### config.mk
export PLATFORM = asap7
export DESIGN_NAME = refresh_scheduler_flat
export DESIGN_NICKNAME = d
export VERILOG_FILES = /design/src/rtl/refresh_scheduler_if.sv /design/src/rtl/refresh_scheduler.sv /design/src/flat_wrapper.sv
export SDC_FILE = /design/constraint.sdc
export NUM_CORES = 1
export LEC_CHECK = 0
export BUFFER_PORTS_ARGS = -buffer_cell BUFx2_ASAP7_75t_R
export CORE_AREA = 0.5 0.5 10.7 10.9
export CORNER = TC
export DETAILED_ROUTE_END_ITERATION = 10
export DIE_AREA = 0 0 11.2 11.4
export PLACE_DENSITY = 0.49
export SYNTH_ARGS = -nofsm -noshare
export SYNTH_HDL_FRONTEND = slang
export SYNTH_SLANG_ARGS = --single-unit
### constraint.sdc
# times in ps, capacitances in fF
create_clock -name clk -period 287 [get_ports clk]
set_input_delay 14.35 -clock clk [delete_from_list [all_inputs] [get_ports clk]]
set_output_delay 14.35 -clock clk [all_outputs]
set_load 2 [all_outputs]
### src/rtl/refresh_scheduler_if.sv
// rtl/refresh_scheduler_if.sv - user-access and refresh-sequencer signal bundle
//
// Purpose: groups the user access strobes, the per-bank refresh handshake and
//          the scheduler status outputs into one bundle.
// Ports (signals):
//   u_we, u_re         user write/read enable
//   u_wbank, u_rbank   user write/read bank select
//   ref_done[7:0]      per-bank refresh-complete level
//   ref_start[7:0]     one-hot refresh start pulse
//   ref_active[7:0]    one-hot bank-under-refresh level
//   user_stall         user access collides with the bank under refresh
//   ref_ptr[2:0]       next or current bank to refresh
//   ref_overrun        sticky period overrun flag
//   ref_timeout        sticky done-timeout flag
// Modports: master = user/sequencer side, slave = scheduler.
interface refresh_scheduler_if;
  logic       u_we;
  logic       u_re;
  logic [2:0] u_wbank;
  logic [2:0] u_rbank;
  logic [7:0] ref_done;
  logic [7:0] ref_start;
  logic [7:0] ref_active;
  logic       user_stall;
  logic [2:0] ref_ptr;
  logic       ref_overrun;
  logic       ref_timeout;

  modport master (
    output u_we, u_re, u_wbank, u_rbank, ref_done,
    input  ref_start, ref_active, user_stall, ref_ptr, ref_overrun, ref_timeout
  );

  modport slave (
    input  u_we, u_re, u_wbank, u_rbank, ref_done,
    output ref_start, ref_active, user_stall, ref_ptr, ref_overrun, ref_timeout
  );
endinterface

### src/rtl/refresh_scheduler.sv
// rtl/refresh_scheduler.sv - round-robin 8-bank refresh scheduler
//
// Purpose: issues one bank refresh every REF_PERIOD cycles, walking the banks
//          0..7 in order, deferring a start up to DEFER_MAX cycles while a
//          user access targets the bank, and waiting for that bank's done.
// Ports:
//   clk   sole clock, rising edge
//   rst   asynchronous active-low reset
//   bus   refresh_scheduler_if.slave (user strobes, ref_done in; ref_start,
//         ref_active, user_stall, ref_ptr, ref_overrun, ref_timeout out)
// Optional feature: define REF_TIMEOUT_EN to bound the BUSY wait to TIMEOUT
//          cycles and drive ref_timeout; undefined, BUSY waits indefinitely
//          and ref_timeout is tied low.
module refresh_scheduler #(
  parameter int REF_PERIOD = 4055,
  parameter int DEFER_MAX  = 8,
  parameter int TIMEOUT    = 255
) (
  input logic               clk,
  input logic               rst,
  refresh_scheduler_if.slave bus
);

  localparam int PW = (REF_PERIOD < 2) ? 1 : $clog2(REF_PERIOD);
  localparam int DW = (DEFER_MAX < 1) ? 1 : $clog2(DEFER_MAX + 1);

  typedef enum logic [2:0] {IDLE, ARM, START, BUSY, ADV} state_t;

  state_t        state, state_nxt;
  logic [PW-1:0] period_cnt;
  logic [DW-1:0] defer_cnt;
  logic          pending;
  logic          overrun;
  logic [2:0]    ptr;
  logic [7:0]    done_q;
  logic          tc;
  logic          conflict;
  logic          done_rise;
  logic          defer_full;
  logic          to_hit;

  assign tc         = (period_cnt == PW'(REF_PERIOD - 1));
  assign conflict   = (bus.u_we && (bus.u_wbank == ptr)) ||
                      (bus.u_re && (bus.u_rbank == ptr));
  // History clears to 0 on reset, so a level already high at release looks
  // like an edge; it is harmless because only BUSY acts on it.
  assign done_rise  = bus.ref_done[ptr] & ~done_q[ptr];
  assign defer_full = (defer_cnt == DW'(DEFER_MAX));

`ifdef REF_TIMEOUT_EN
  localparam int TW = (TIMEOUT < 2) ? 1 : $clog2(TIMEOUT);
  logic [TW-1:0] to_cnt;
  logic          timeout_q;

  // Fires on the BUSY cycle whose increment would reach TIMEOUT, so BUSY
  // lasts at most TIMEOUT cycles.
  assign to_hit = (to_cnt == TW'(TIMEOUT - 1));

  always_ff @(posedge clk or negedge rst) begin
    if (!rst) begin
      to_cnt    <= '0;
      timeout_q <= 1'b0;
    end else if (state == BUSY) begin
      if (to_hit) timeout_q <= 1'b1;
      to_cnt <= to_hit ? '0 : to_cnt + 1'b1;
    end else begin
      to_cnt <= '0;
    end
  end

  assign bus.ref_timeout = timeout_q;
`else
  assign to_hit          = 1'b0;
  assign bus.ref_timeout = 1'b0;
`endif

  always_comb begin
    state_nxt = state;
    case (state)
      // The terminal count itself counts as a request so that ARM follows
      // the terminal-count cycle directly.
      IDLE:  if (pending || tc) state_nxt = ARM;
      ARM:   if (!conflict || defer_full) state_nxt = START;
      START: state_nxt = BUSY;
      BUSY:  if (done_rise || to_hit) state_nxt = ADV;
      ADV:   state_nxt = IDLE;
      default: state_nxt = IDLE;
    endcase
  end

  always_ff @(posedge clk or negedge rst) begin
    if (!rst) begin
      state      <= IDLE;
      period_cnt <= '0;
      defer_cnt  <= '0;
      pending    <= 1'b0;
      overrun    <= 1'b0;
      ptr        <= 3'd0;
      done_q     <= 8'h00;
    end else begin
      state      <= state_nxt;
      period_cnt <= tc ? '0 : period_cnt + 1'b1;
      done_q     <= bus.ref_done;

      // START consumes the request; a terminal count in that same cycle
      // belongs to the next round.
      if (state == START) pending <= tc;
      else if (tc)        pending <= 1'b1;

      if (tc && pending && (state != START)) overrun <= 1'b1;

      if (state == START)                           defer_cnt <= '0;
      else if ((state == ARM) && (state_nxt == ARM)) defer_cnt <= defer_cnt + 1'b1;

      if (state == ADV) ptr <= ptr + 3'd1;
    end
  end

  assign bus.ref_start   = (state == START) ? (8'h01 << ptr) : 8'h00;
  assign bus.ref_active  = (state == BUSY)  ? (8'h01 << ptr) : 8'h00;
  assign bus.user_stall  = ((state == START) || (state == BUSY)) && conflict;
  assign bus.ref_ptr     = ptr;
  assign bus.ref_overrun = overrun;

endmodule

### src/flat_wrapper.sv
// flat-port wrapper written by rule: the top's interface ports become plain ports
module refresh_scheduler_flat 
#(
  parameter int REF_PERIOD = 4055,
  parameter int DEFER_MAX  = 8,
  parameter int TIMEOUT    = 255
)
  (clk, rst, bus_u_we, bus_u_re, bus_u_wbank, bus_u_rbank, bus_ref_done, bus_ref_start, bus_ref_active, bus_user_stall, bus_ref_ptr, bus_ref_overrun, bus_ref_timeout);
  refresh_scheduler_if bus_i ();
  input logic clk;
  input logic rst;
  input wire logic [$bits(bus_i.u_we)-1:0] bus_u_we;
  input wire logic [$bits(bus_i.u_re)-1:0] bus_u_re;
  input wire logic [$bits(bus_i.u_wbank)-1:0] bus_u_wbank;
  input wire logic [$bits(bus_i.u_rbank)-1:0] bus_u_rbank;
  input wire logic [$bits(bus_i.ref_done)-1:0] bus_ref_done;
  output wire logic [$bits(bus_i.ref_start)-1:0] bus_ref_start;
  output wire logic [$bits(bus_i.ref_active)-1:0] bus_ref_active;
  output wire logic [$bits(bus_i.user_stall)-1:0] bus_user_stall;
  output wire logic [$bits(bus_i.ref_ptr)-1:0] bus_ref_ptr;
  output wire logic [$bits(bus_i.ref_overrun)-1:0] bus_ref_overrun;
  output wire logic [$bits(bus_i.ref_timeout)-1:0] bus_ref_timeout;
  assign bus_i.u_we = bus_u_we;
  assign bus_i.u_re = bus_u_re;
  assign bus_i.u_wbank = bus_u_wbank;
  assign bus_i.u_rbank = bus_u_rbank;
  assign bus_i.ref_done = bus_ref_done;
  assign bus_ref_start = bus_i.ref_start;
  assign bus_ref_active = bus_i.ref_active;
  assign bus_user_stall = bus_i.user_stall;
  assign bus_ref_ptr = bus_i.ref_ptr;
  assign bus_ref_overrun = bus_i.ref_overrun;
  assign bus_ref_timeout = bus_i.ref_timeout;
  refresh_scheduler #(.REF_PERIOD(REF_PERIOD), .DEFER_MAX(DEFER_MAX), .TIMEOUT(TIMEOUT)) u_core (.clk(clk), .rst(rst), .bus(bus_i));
endmodule
# After elaboration in Yosys (flattened, before gate mapping)
# Cells that the tools add are included.
[totals]
latch_bits = 0
inputBits = 18
memories = 0
reg_bits = 32
ramBits = 0
mem_bits_ro = 0
[classes]
n_div = 0
eq_ne = 10
n_shift = 1
n_bitwise = 2
muxes = 15
order_cmp = 1
n_reduce_logical = 14
n_mul = 0
addsub = 3
[op_table]
columns = ["op", "count"]
rows = [
  ["$mux W8", 2],
  ["$add A12 B1 Y12 const B", 1],
  ["$eq A12 B12 Y1 const B", 1],
  ["$mux W12", 1],
  ["$pmux W3 S4", 1],
  ["$mux W3", 3],
  ["$mux W4", 2],
  ["$shl A1 B3 Y8 const A", 1],
  ["$bmux W1 S3", 2],
  ["$eq A3 B1 Y1 const B", 2],
  ["$eq A3 B2 Y1 const B", 2],
  ["$eq A3 B3 Y1", 2],
  ["$logic_and A1 B1 Y1", 6],
  ["$add A4 B1 Y4 const B", 1],
  ["$eq A4 B4 Y1 const B", 1],
  ["$logic_or A1 B1 Y1", 4],
  ["$lt A3 B4 Y1 const B", 1],
  ["$mux W1", 4],
  ["$reduce_bool A2 Y1", 2],
  ["$add A3 B1 Y3 const B", 1],
  ["$eq A3 B3 Y1 const B", 1],
  ["$logic_not A3 Y1", 1],
  ["$ne A3 B2 Y1 const B", 1],
  ["$and A1 B1 Y1", 1],
  ["2 further kinds", 2],
]

# Depth between registers and ports, before layout
# Gate-level depths: netlist of the first run.
[depth]
ltp_word = 11
ltp_mapped = 7

# Worst setup path before layout of the first run
# OpenSTA, ideal clock, no wires.
[synth_path]
kind = "reg2reg"
startpoint = "register u_core.period_cnt[1]"
endpoint = "register u_core.period_cnt[8]"
path_stages_with_launch = 6
setup_ps = 18.6
arrival_time_ps = 257.0
period_less_slack_ps = 275.6
slack_ps = 11.4
cell_sequence = "DFFASRHQNx1 > OR5x1 > OR3x1 > OR2x2 > XOR2x2 > AND2x4"
[synth_via]
elab_chain_cells = 2
elab_cells_between_ends = 3
cone_classes = "1 x add/sub; 1 x eq/ne; 1 x mux"
[synth_lines]
columns = ["item", "line_no", "rtl"]
rows = [
  ["start: declaration", "refresh_scheduler.sv:30", "logic [PW-1:0] period_cnt;"],
  ["start signal: assignment", "refresh_scheduler.sv:102", "period_cnt <= tc ? '0 : period_cnt + 1'b1;"],
  ["$add A12 B1 Y12 or $eq A12 B12 Y1 (tied branches)", "refresh_scheduler.sv:102, refresh_scheduler.sv:42", ""],
  ["$mux W12 (*)", "refresh_scheduler.sv:102", ""],
]
# Mark *: on every way between the ends. The rest lies on a longest branch, timed or not.
# A chain may end at the register's enable or synchronous reset.

# Worst setup path in the final report of the first run
[layout_path]
startpoint = "register u_core.ptr[1] (netlist: u_core.bus.ref_ptr[1])"
endpoint = "register u_core.state[0]"
[layout_via]
elab_chain_cells = 7
elab_cells_between_ends = 16
cone_classes = "2 x eq/ne; 7 x mux; 2 x bitwise; 5 x reduce/logical"
[layout_lines]
columns = ["item", "line_no", "rtl"]
rows = [
  ["start: declaration", "refresh_scheduler.sv:34", "logic [2:0] ptr;"],
  ["start signal: assignment", "refresh_scheduler.sv:115", "if (state == ADV) ptr <= ptr + 3'd1;"],
  ["parallel branches: the longest is 6 deep, another holds $bmux W1 S3", "--", ""],
  ["$pmux W3 S4 (*)", "refresh_scheduler.sv:79", "case (state)"],
  ["named net u_core.state_nxt[0]", "refresh_scheduler.sv:29", "state_t state, state_nxt;"],
  ["end signal: assignment", "refresh_scheduler.sv:101", "state <= state_nxt;"],
  ["end: declaration", "refresh_scheduler.sv:29", ""],
]
# Mark *: on every way through the listed nets, which the timed path passes. The select of a mux whose other input is x is not followed.

==> results of run 1 <==
-- layout make-up --
type / instances / area (um2) / area share [%]
clock buffers: 7 / 0.612 / 1.62
multi-input cells: 124 / 13.5 / 35.7
repair buffers: 88 / 6.93 / 18.4
inverters: 18 / 0.816 / 2.17
clock inverters: 1 / 0.0875 / 0.232
tie cells: 33 / 1.44 / 3.83
flip-flops and latches: 32 / 12.1 / 32.2
well taps: 76 / 2.22 / 5.88
-- critical path: stages (launching register included) --
cell         delay [ps]
DFFASRHQNx1          66
BUFx3                23
BUFx3                21
BUFx12f              22
AND2x2               25
AO21x1               21
AO22x1               29
AOI221x1             24
OA31x2               33
-- synthesized netlist by cell type, drive strengths merged (4+ instances only) --
master / count / area share, %
DFFASRHQN: 32 / 45
AND3: 24 / 7.8
AND2: 18 / 6.0
INV: 18 / 2.9
NAND2: 11 / 3.5
BUF: 10 / 2.9
XNOR2: 10 / 6.2
OAI21: 8 / 3.4
OR3: 8 / 2.6
NOR2: 7 / 2.3
OA211: 7 / 3.0
AO21: 6 / 1.9
OR4: 5 / 1.9
OR2: 4 / 1.3
XOR2: 4 / 2.4
-- logic make-up after synthesis --
group / after synthesis / synth area share [%]
simple gates: 80 / 26.5
compound gates: 30 / 14.1
flops: 32 / 44.6
buf+inv: 28 / 5.84
xor+xnor: 14 / 8.58
other cells: 2 / 0.322
-- through the flow --
| stage | setup slack (ps) | hold WS (ps) | util [%] |
|---|---|---|---|
| 2_1_floorplan | 11.4 | -6.81 | - |
| 3_3_place_gp | 23.0 | 21.0 | 32.8 |
| 3_5_place_dp | 22.7 | 21.1 | 32.8 |
| 4_1_cts | -0.982 | 9.07 | 35.9 |
| 5_1_grt | -4.37 | 8.31 | 36.2 |
| 6_report | 3.78 | 9.43 | 36.2 |
-- per-layer routing --
layer | wire length (um) | track usage (%) | up-vias
M7 | 0 | 0 | -
M3 | 265 | 10.3 | 76
M2 | 219 | 12.1 | 1130
M5 | 24 | 2.20 | 0
M4 | 20 | 1.37 | 36
M6 | 0 | 0 | 0
M1 | - | - | 812
-- flip-flops by register name, indices dropped and copies added (netlist names) --
name,count
u_core.state,3
u_core.period_cnt,12
u_core.bus.ref_overrun,1
u_core.done_q,8
u_core.defer_cnt,4
u_core.bus.ref_ptr,3
u_core.pending,1
-- cells in the final DEF, fill, tap and decap left out, drive strengths merged, types with 8 or more instances in the layout --
| master | instances |
|---|---|
| NAND2 | 11 |
| AND2 | 18 |
| TIEHI | 32 |
| OR3 | 8 |
| BUF | 95 |
| AND3 | 24 |
| INV | 19 |
| DFFASRHQN | 32 |
| XNOR2 | 10 |
| OAI21 | 8 |
-- worst paths after layout --
kind	cells after the start	start	slack [ps]	to
worst max register to register	8	u_core.bus.ref_ptr[1]$_DFFE_PN0P_	4	u_core.state[0]$_DFF_PN0_
worst min register to register	1	u_core.bus.ref_overrun$_DFFE_PN0P_	55	u_core.bus.ref_overrun$_DFFE_PN0P_
max in group asynchronous	4	rst	198	u_core.defer_cnt[3]$_DFFE_PN0P_
min in group clk	4	bus_ref_done[3]	12	u_core.done_q[3]$_DFF_PN0_
worst min-delay path	3	rst	9	u_core.done_q[1]$_DFF_PN0_
worst max-delay path	8	u_core.bus.ref_ptr[1]$_DFFE_PN0P_	4	u_core.state[0]$_DFF_PN0_
-- power groups by stage --
| stage | clock network (uW) | logic, uW | registers [uW] |
|---|---|---|---|
| floorplan | 0 | 9.41 | 87.6 |
| global placement | 0 | 17.4 | 87.6 |
| detailed placement | 0 | 17.4 | 87.6 |
| CTS | 83.4 | 23.8 | 84.7 |
| global route | 87.3 | 25.7 | 84.7 |
| finish | 81.2 | 24.1 | 84.7 |
-- timing repair --
action,in CTS,in global routing
cloned,0,0
hold endpoints to repair,40,0
setup endpoints to repair,4,7
pin swaps,2,4
hold buffers,27,0
setup buffers,5,2
gates resized for setup,1,4
==> impl_results.md, run 1 <==
* Ys Warns at 1
* Min Tclk post-route at 283 ps
* Combinational cell fraction of total power at between 10% and 20%
* RSZ-0062 raised after global routing: true
* Area added between synthesis and finish at 38.6%
* Flops & latches, synth at 32
* VDD IR max at approximately 0.0019 V
* Status: completed
* H-tree levels at 2
* Via count at 2,054
* Num CTS Buffers at 5
* All-Layer GR Usage at under 10%
* DR vias/cell at between 5 and 6
* Fin crit share at a little over nine tenths
* Async SR Flop Fraction at 100%
* Max Fclk at 3530 MHz
* Layout cell share with drive strength beyond 1 at a little under half
* Switch share at a little under a third
* Register share of total power at ~45%
* Largest net degree at the start of global routing at 30
* First-pass iteration count of the detailed router at 2
* DR iter-0 viols at 65
* Hold Path Class: primary input to async pin
* Routed Antenna Nets at 0
* Hold Fails Final Rpt at 0
* Max-cap violations at 0
* Critical Path RT at between 300 and 400 ps
* IO Count at 40
* Die extent in y at 11.4 um
* Clock Power Share at a little over two fifths
* Slew headroom at between 50% and 60%
* Final setup TNS at 0 ps
* Tightest Pin Transition at 133 ps
* Crit Path Max Fanout at 22
* # diodes at 0
* Pint at about 130 uW
* Later-pin clock latency in the skew report at a little over 50 ps
* Full die area at 128 um2
* Synth Flop Type: DFFASRHQNx1
* Clk_skew at 4.59 ps
* Netlist cell types at 29
* Clock sink count at 32
* Core Region at ~100 um2
* # DRC at 0
* Routed WL at between 500 and 600 um
* Finished Cell Area at about 38 um2
* Vias in the first global route at slightly above 2,000
* Die Width at around 11 um
* Pwr Total at between 150 and 200 uW
* Final Max Slew Viols at 0
* Dpl cells at between 300 and 400
* Final Wtd Congestion at between 0.4 and 0.5
* Fillers at about 530
* Pwr dens at 5040 nW/um2
* Syn Inst Count at about 190
* Worst Path Class, Setup: flip-flop to flip-flop
* Clock Path Buffers at 2
* Number of port buffers at 38
* Worst-path clk slew at 31 ps
* Overflow after GRT at 0
* Final-stage net count at between 300 and 400
* Wire per inst at 1.40 um
* Post-Syn Area at 27.2 um2
* DP Area at between 30 and 40 um2
* Post-Syn Area per Cell at ~0.15 um2
* CP Capture Type: flip-flop
* Worst setup SP type: flip-flop
* CTS root buf: BUFx2
* Final setup violation count at 0
* Sw Pwr at just under 60 uW
* CP arrival at about 320 ps
* Cell Rows at 38
* Placed wire-length estimate at 384 um
* TritonCTS clock tree: built
* Static leakage at about 0.032 uW
* Initial core utilization at a little over a quarter
* Final non-filler cell total at ~380
* Sequential element share of the synthesized area at 44.6%
* First-pass GRT wire length at around 900 um
(Power assumes the default switching activity.)
==> inputs of run 2 (changes only) <==
--- a/config.mk
+++ b/config.mk
@@ -8,6 +8,7 @@
 export BUFFER_PORTS_ARGS = -buffer_cell BUFx2_ASAP7_75t_R
 export CORE_AREA = 0.5 0.5 10.7 10.9
 export CORNER = TC
+export CTS_BUF_LIST = BUFx8_ASAP7_75t_R BUFx16f_ASAP7_75t_R
 export DETAILED_ROUTE_END_ITERATION = 10
 export DIE_AREA = 0 0 11.2 11.4
 export PLACE_DENSITY = 0.49
==> run 2 against run 1 <==
Net effect:
- clock power grew 50%
- wire length is 3.6% lower
- design area decreased by 1.5%
- count of clock-buffer cells in the layout down 1
==> impl_results.md, run 2 (same netlist as run 1, synthesis figures left out) <==
* Later-pin clock latency in the skew report at 47 ps
* Final Max Slew Viols at 0
* Final-stage net count at 308
* Clk_skew at about 2.2 ps
* Clock sink count at 32
* Worst Path Class, Setup: flip-flop to output port
* DR vias/cell at between 5 and 6
* Via count at between 1,500 and 2,000
* Crit Path Max Fanout at 4
* Largest register FFs at 12
* Static leakage at ~0.031 uW
* First-pass iteration count of the detailed router at 3
* Most frequent cells in the layout: BUFx2 (55), DFFASRHQNx1 (32), TIEHIx1 (32)
* Area added between synthesis and finish at 36.5%
* Largest net degree at the start of global routing at 33
* All-Layer GR Usage at between 5 and 6%
* Clock Path Buffers at 2
* Die extent in y at 11.4 um
* H-tree levels at 2
* FF-to-FF Start: u_core.period_cnt[2]$_DFF_PN0_
* CP Capture Type: output port
* Core Region at roughly 100 um2
* IO Count at 40
* First-pass GRT wire length at around 860 um
* Min Tclk post-route at about 280 ps
* Final non-filler cell total at around 370
* Hold Path Class: primary input to async pin
* Placed wire-length estimate at 384 um
* RSZ-0062 raised after global routing: true
* CTS root buf: BUFx8
* Most flops, register: u_core.period_cnt
* Final setup violation count at 0
* GR peak layer: M2
* Die Width at around 11 um
* Tightest Pin Transition at approximately 150 ps
* Cell Rows at 38
* Layout cell share with drive strength beyond 1 at approximately 43%
* Wire length on M4 at between 15 and 20 um
* Fin crit share at about 97%
* Pwr Total at roughly 230 uW
* Full die area at 128 um2
* Worst-path clk slew at approximately 15 ps
* DRT M2 WL at 213 um
* Status: completed
* Worst setup SP type: flip-flop
* Wire per inst at between 1 and 1.5 um
* Biggest regs: u_core.period_cnt x12, u_core.done_q x8, u_core.defer_cnt x4
* GRT M4 Usage at roughly 1.4%
* # DRC at 0
* Worst Reg2Reg Path Length in Cells at 5
* Final Wtd Congestion at 0.493
* FF-to-FF setup slack at roughly 20 ps
* Reg2reg end: u_core.period_cnt[10]$_DFF_PN0_
* Max-cap violations at 0
* M3 Track Usage GR at 9.93%
* Overflow after GRT at 0
* Pwr dens at 6180 nW/um2
* Dpl cells at about 340
* Routed WL at slightly above 500 um
* Hold Fails Final Rpt at 0
* Num CTS Buffers at 5
* M3 WL post-DR at 255 um
* Most common cell after layout, fill and taps aside: BUFx2
* Number of port buffers at 38
* TritonCTS clock tree: built
* # diodes at 0
* Max Fclk at ~3600 MHz
* Slew headroom at between 50 and 60%
* VDD IR max at about 0.0024 V
* Critical Path RT at 273 ps
* Initial core utilization at roughly a quarter
* Grt M2 use at a little under an eighth
* Fillers at roughly 550
* DR iter-0 viols at 52
* Routed Antenna Nets at 0
* CP arrival at about 270 ps
* Vias in the first global route at just under 2,000
-- run 2: timing repair --
item | CTS | global route
gates resized for setup | 0 | 1
hold buffers | 17 | 0
pin swaps | 0 | 1
setup buffers | 2 | 3
endpoints found under the hold margin | 40 | 0
setup endpoints to repair | 1 | 4
-- run 2: per-stage QoR --
stage	setup TNS, ps	utilization (%)	instance area (um2)	hold WS, ps	setup WS, ps
3_3_place_gp	0	32.8	34.2	21.0	23.0
2_1_floorplan	0	-	28.5	-6.81	11.4
6_report	0	35.6	37.1	2.16	7.25
4_1_cts	0	35.3	36.8	2.78	0.335
3_5_place_dp	0	32.8	34.2	21.1	22.7
5_1_grt	-0.781	35.6	37.1	3.72	-0.781
-- run 2: power by group --
group / switching, uW / total (uW) / internal [uW]
Clock: 49.1 / 122 / 73.1
Combinational: 11.2 / 21.3 / 10.1
Sequential: 0.441 / 85.7 / 85.3
Total: 60.7 / 229 / 168
-- run 2: metal layers --
layer	up-vias	part of all wire, %
M1	789	-
M2	1085	42
M3	66	50
M4	37	3.5
M5	0	4.5
M6	0	0
M7	-	0
-- run 2: final cells by class --
cell class	count	area, um2	share of cell area (%)
clock inverters	2	0.131	0.354
flip-flops and latches	32	12.1	32.7
multi-input cells	124	13.4	36.2
well taps	76	2.22	5.97
tie cells	33	1.44	3.89
repair buffers	76	5.90	15.9
inverters	18	0.787	2.12
clock buffers	6	1.05	2.83
-- run 2: worst max path at each step --
stage	startpoint	cells after the start	to
after detailed placement	u_core.period_cnt[2]$_DFF_PN0_	5	u_core.period_cnt[10]$_DFF_PN0_
after global routing	u_core.bus.ref_ptr[0]$_DFFE_PN0P_	5	bus_user_stall
after floorplan	u_core.period_cnt[1]$_DFF_PN0_	5	u_core.period_cnt[8]$_DFF_PN0_
after CTS	u_core.bus.ref_ptr[2]$_DFFE_PN0P_	5	bus_user_stall
after global placement	u_core.period_cnt[2]$_DFF_PN0_	5	u_core.period_cnt[10]$_DFF_PN0_
final	u_core.bus.ref_ptr[0]$_DFFE_PN0P_	5	bus_user_stall
-- run 2: critical path: stages (launching register included) --
cell	delay, ps
DFFASRHQNx1	75
XNOR2x1	29
OR4x1	50
AND2x4	29
NOR2x1	13
BUFx2	22
==> inputs of run 3 (changes only) <==
--- a/config.mk
+++ b/config.mk
@@ -11,7 +11,6 @@
 export CTS_BUF_LIST = BUFx8_ASAP7_75t_R BUFx16f_ASAP7_75t_R
 export DETAILED_ROUTE_END_ITERATION = 10
 export DIE_AREA = 0 0 11.2 11.4
-export PLACE_DENSITY = 0.49
 export SYNTH_ARGS = -nofsm -noshare
 export SYNTH_HDL_FRONTEND = slang
 export SYNTH_SLANG_ARGS = --single-unit
==> run 3 against run 2 <==
Net effect:
- design area decreased by 0.59%
- non-clock buffer count decreased by 3
- largest power group unchanged
- final cell count decreased by 1.1%
- register-to-register slack about the same
- highest routed layer unchanged
==> impl_results.md, run 3 (same netlist as run 1, synthesis figures left out) <==
* Num CTS Buffers at 5
* Max-cap violations at 0
* Clock Path Buffers at 2
* Max Fclk at between 3000 and 4000 MHz
* Pwr Total at between 200 and 250 uW
* Final Wtd Congestion at roughly 0.53
* Hold Fails Final Rpt at 0
* Worst-path clk slew at between 10 and 15 ps
* Slowest stage delay, CP at between 70 and 80 ps
* FF-to-FF setup slack at 20 ps
* Most common cell after layout, fill and taps aside: BUFx2
* Later-pin clock latency in the skew report at 46 ps
* Hold Path Class: primary input to flip-flop
* VDD IR max at ~0.0024 V
* Final setup TNS at 0 ps
* Most flops, register: u_core.period_cnt
* Util after Layout at between 30% and 40%
* Final Max Slew Viols at 0
* # diodes at 0
* Die Width at ~11 um
* Via count at between 1,500 and 2,000
* Overflow after GRT at 0
* Critical Path RT at 273 ps
* Die extent in y at 11.4 um
* IO Count at 40
* Vias in the first global route at 1,909
* # DRC at 0
* Critical-path cell list: INVx1 > AND3x1 > AND2x2 > AND3x1 > BUFx2
* Largest register FFs at 12
* Slew headroom at between 50% and 60%
* First-pass GRT wire length at about 830 um
* RSZ-0062 raised after global routing: false
* Wire per inst at about 1.4 um
* Fin crit share at a little over nine tenths
* Initial core utilization at about a quarter
* Crit Path Max Fanout at 5
* CP arrival at between 200 and 300 ps
* Tightest Pin Transition at 145 ps
* Routed Antenna Nets at 0
* CP Capture Type: output port
* Pre-CTS setup slack at between 20 and 25 ps
* Min Tclk post-route at around 280 ps
* Core Region at 104 um2
* Placed wire-length estimate at 375 um
* Layout cell share with drive strength beyond 1 at a little over two fifths
* Largest net degree at the start of global routing at 33
* DP Area at around 34 um2
* Area added between synthesis and finish at 35.7%
* Clock sink count at 32
* First-pass iteration count of the detailed router at 2
* DR vias/cell at about 5.4
* Max stage delay cell, worst path: DFFASRHQNx1
* Worst Path Class, Setup: flip-flop to output port
* Full die area at about 130 um2
* Worst setup SP type: flip-flop
* Cell Rows at 38
* CTS root buf: BUFx8
* DRT M2 WL at ~200 um
* Final-stage net count at between 300 and 400
* DR iter-0 viols at between 40 and 50
* Most frequent cells in the layout: BUFx2 (55), DFFASRHQNx1 (32), TIEHIx1 (32)
* Finished Cell Area at roughly 37 um2
* Static leakage at just over 0.03 uW
* Clk_skew at between 1.5 and 2 ps
* Routed WL at between 400 and 500 um
* Wire length on M4 at approximately 27 um
* CP most frequent cell: AND3x1
* Pwr dens at approximately 6400 nW/um2
* M3 WL post-DR at 243 um
* Status: completed
* Fin worst setup slack at about 8.5 ps
* TritonCTS clock tree: built
* Final setup violation count at 0
* All-Layer GR Usage at under 10%
* Number of port buffers at 38
* Critical path buffers and inverters at 2
* Biggest regs: u_core.period_cnt x12, u_core.done_q x8, u_core.defer_cnt x4
* Top delay family on crit path: simple AND/OR/NAND/NOR gates
* H-tree levels at 2
==> run 3: cell types whose count changed in the layout (fill, tap and decap cells not counted) <==
cell and delta:
BUFx8 +1, BUFx3 -3, INVx1 -1, INVx4 -1
==> run 3: worst min-delay path: cells and delay by family <==
family,cells,cell delay (ps)
buffers and inverters,3,50
==> run 3: per-stage QoR <==
step	cells	hold slack [ps]
3_5_place_dp	335	21.2
3_3_place_gp	335	21.1
4_1_cts	361	3.71
6_report	363	4.47
5_1_grt	363	2.71
2_1_floorplan	217	-6.81
==> run 3: worst paths after layout <==
path / startpoint / to / cells past startpoint
max: u_core.state[0]$_DFF_PN0_ / bus_ref_active[6] / 5
min: bus_ref_done[7] / u_core.done_q[7]$_DFF_PN0_ / 3
max reg2reg: u_core.bus.ref_ptr[0]$_DFFE_PN0P_ / u_core.state[1]$_DFF_PN0_ / 6
min reg2reg: u_core.bus.ref_overrun$_DFFE_PN0P_ / u_core.bus.ref_overrun$_DFFE_PN0P_ / 1
max in group asynchronous: rst / u_core.defer_cnt[3]$_DFFE_PN0P_ / 2
min in group asynchronous: rst / u_core.done_q[1]$_DFF_PN0_ / 2
==> run 3: timing repair <==
action | CTS | global route
resized for setup | 0 | 1
hold buffers | 17 | 0
setup buffers | 2 | 2
cloned | 0 | 0
pin swaps | 0 | 3
setup endpoints to repair | 7 | 1
endpoints found under the hold margin | 40 | 0
==> run 3: metal layers <==
layer	share of wire, %	vias up	GRT usage, %
M2	41	1082	11.4
M7	0	-	0
M1	-	781	-
M5	4.8	0	2.36
M4	5.4	34	1.62
M3	49	72	8.99
M6	0	0	0
==> run 3: layout make-up <==
class                      instances  area (um2)
clock buffer                       7        1.22
multi-input combinational        124        13.4
sequential                        32        12.1
inverter                          18       0.787
tie                               33        1.44
fill                             519        67.3
timing repair buffer              73        5.64
tap                               76        2.22
==> run 3: power breakdown <==
part	switching (uW)	internal, uW	total [uW]
registers	0.443	85.4	85.8
clock network	45.5	82.3	128
logic	11.2	10.1	21.3
total	57.2	178	235
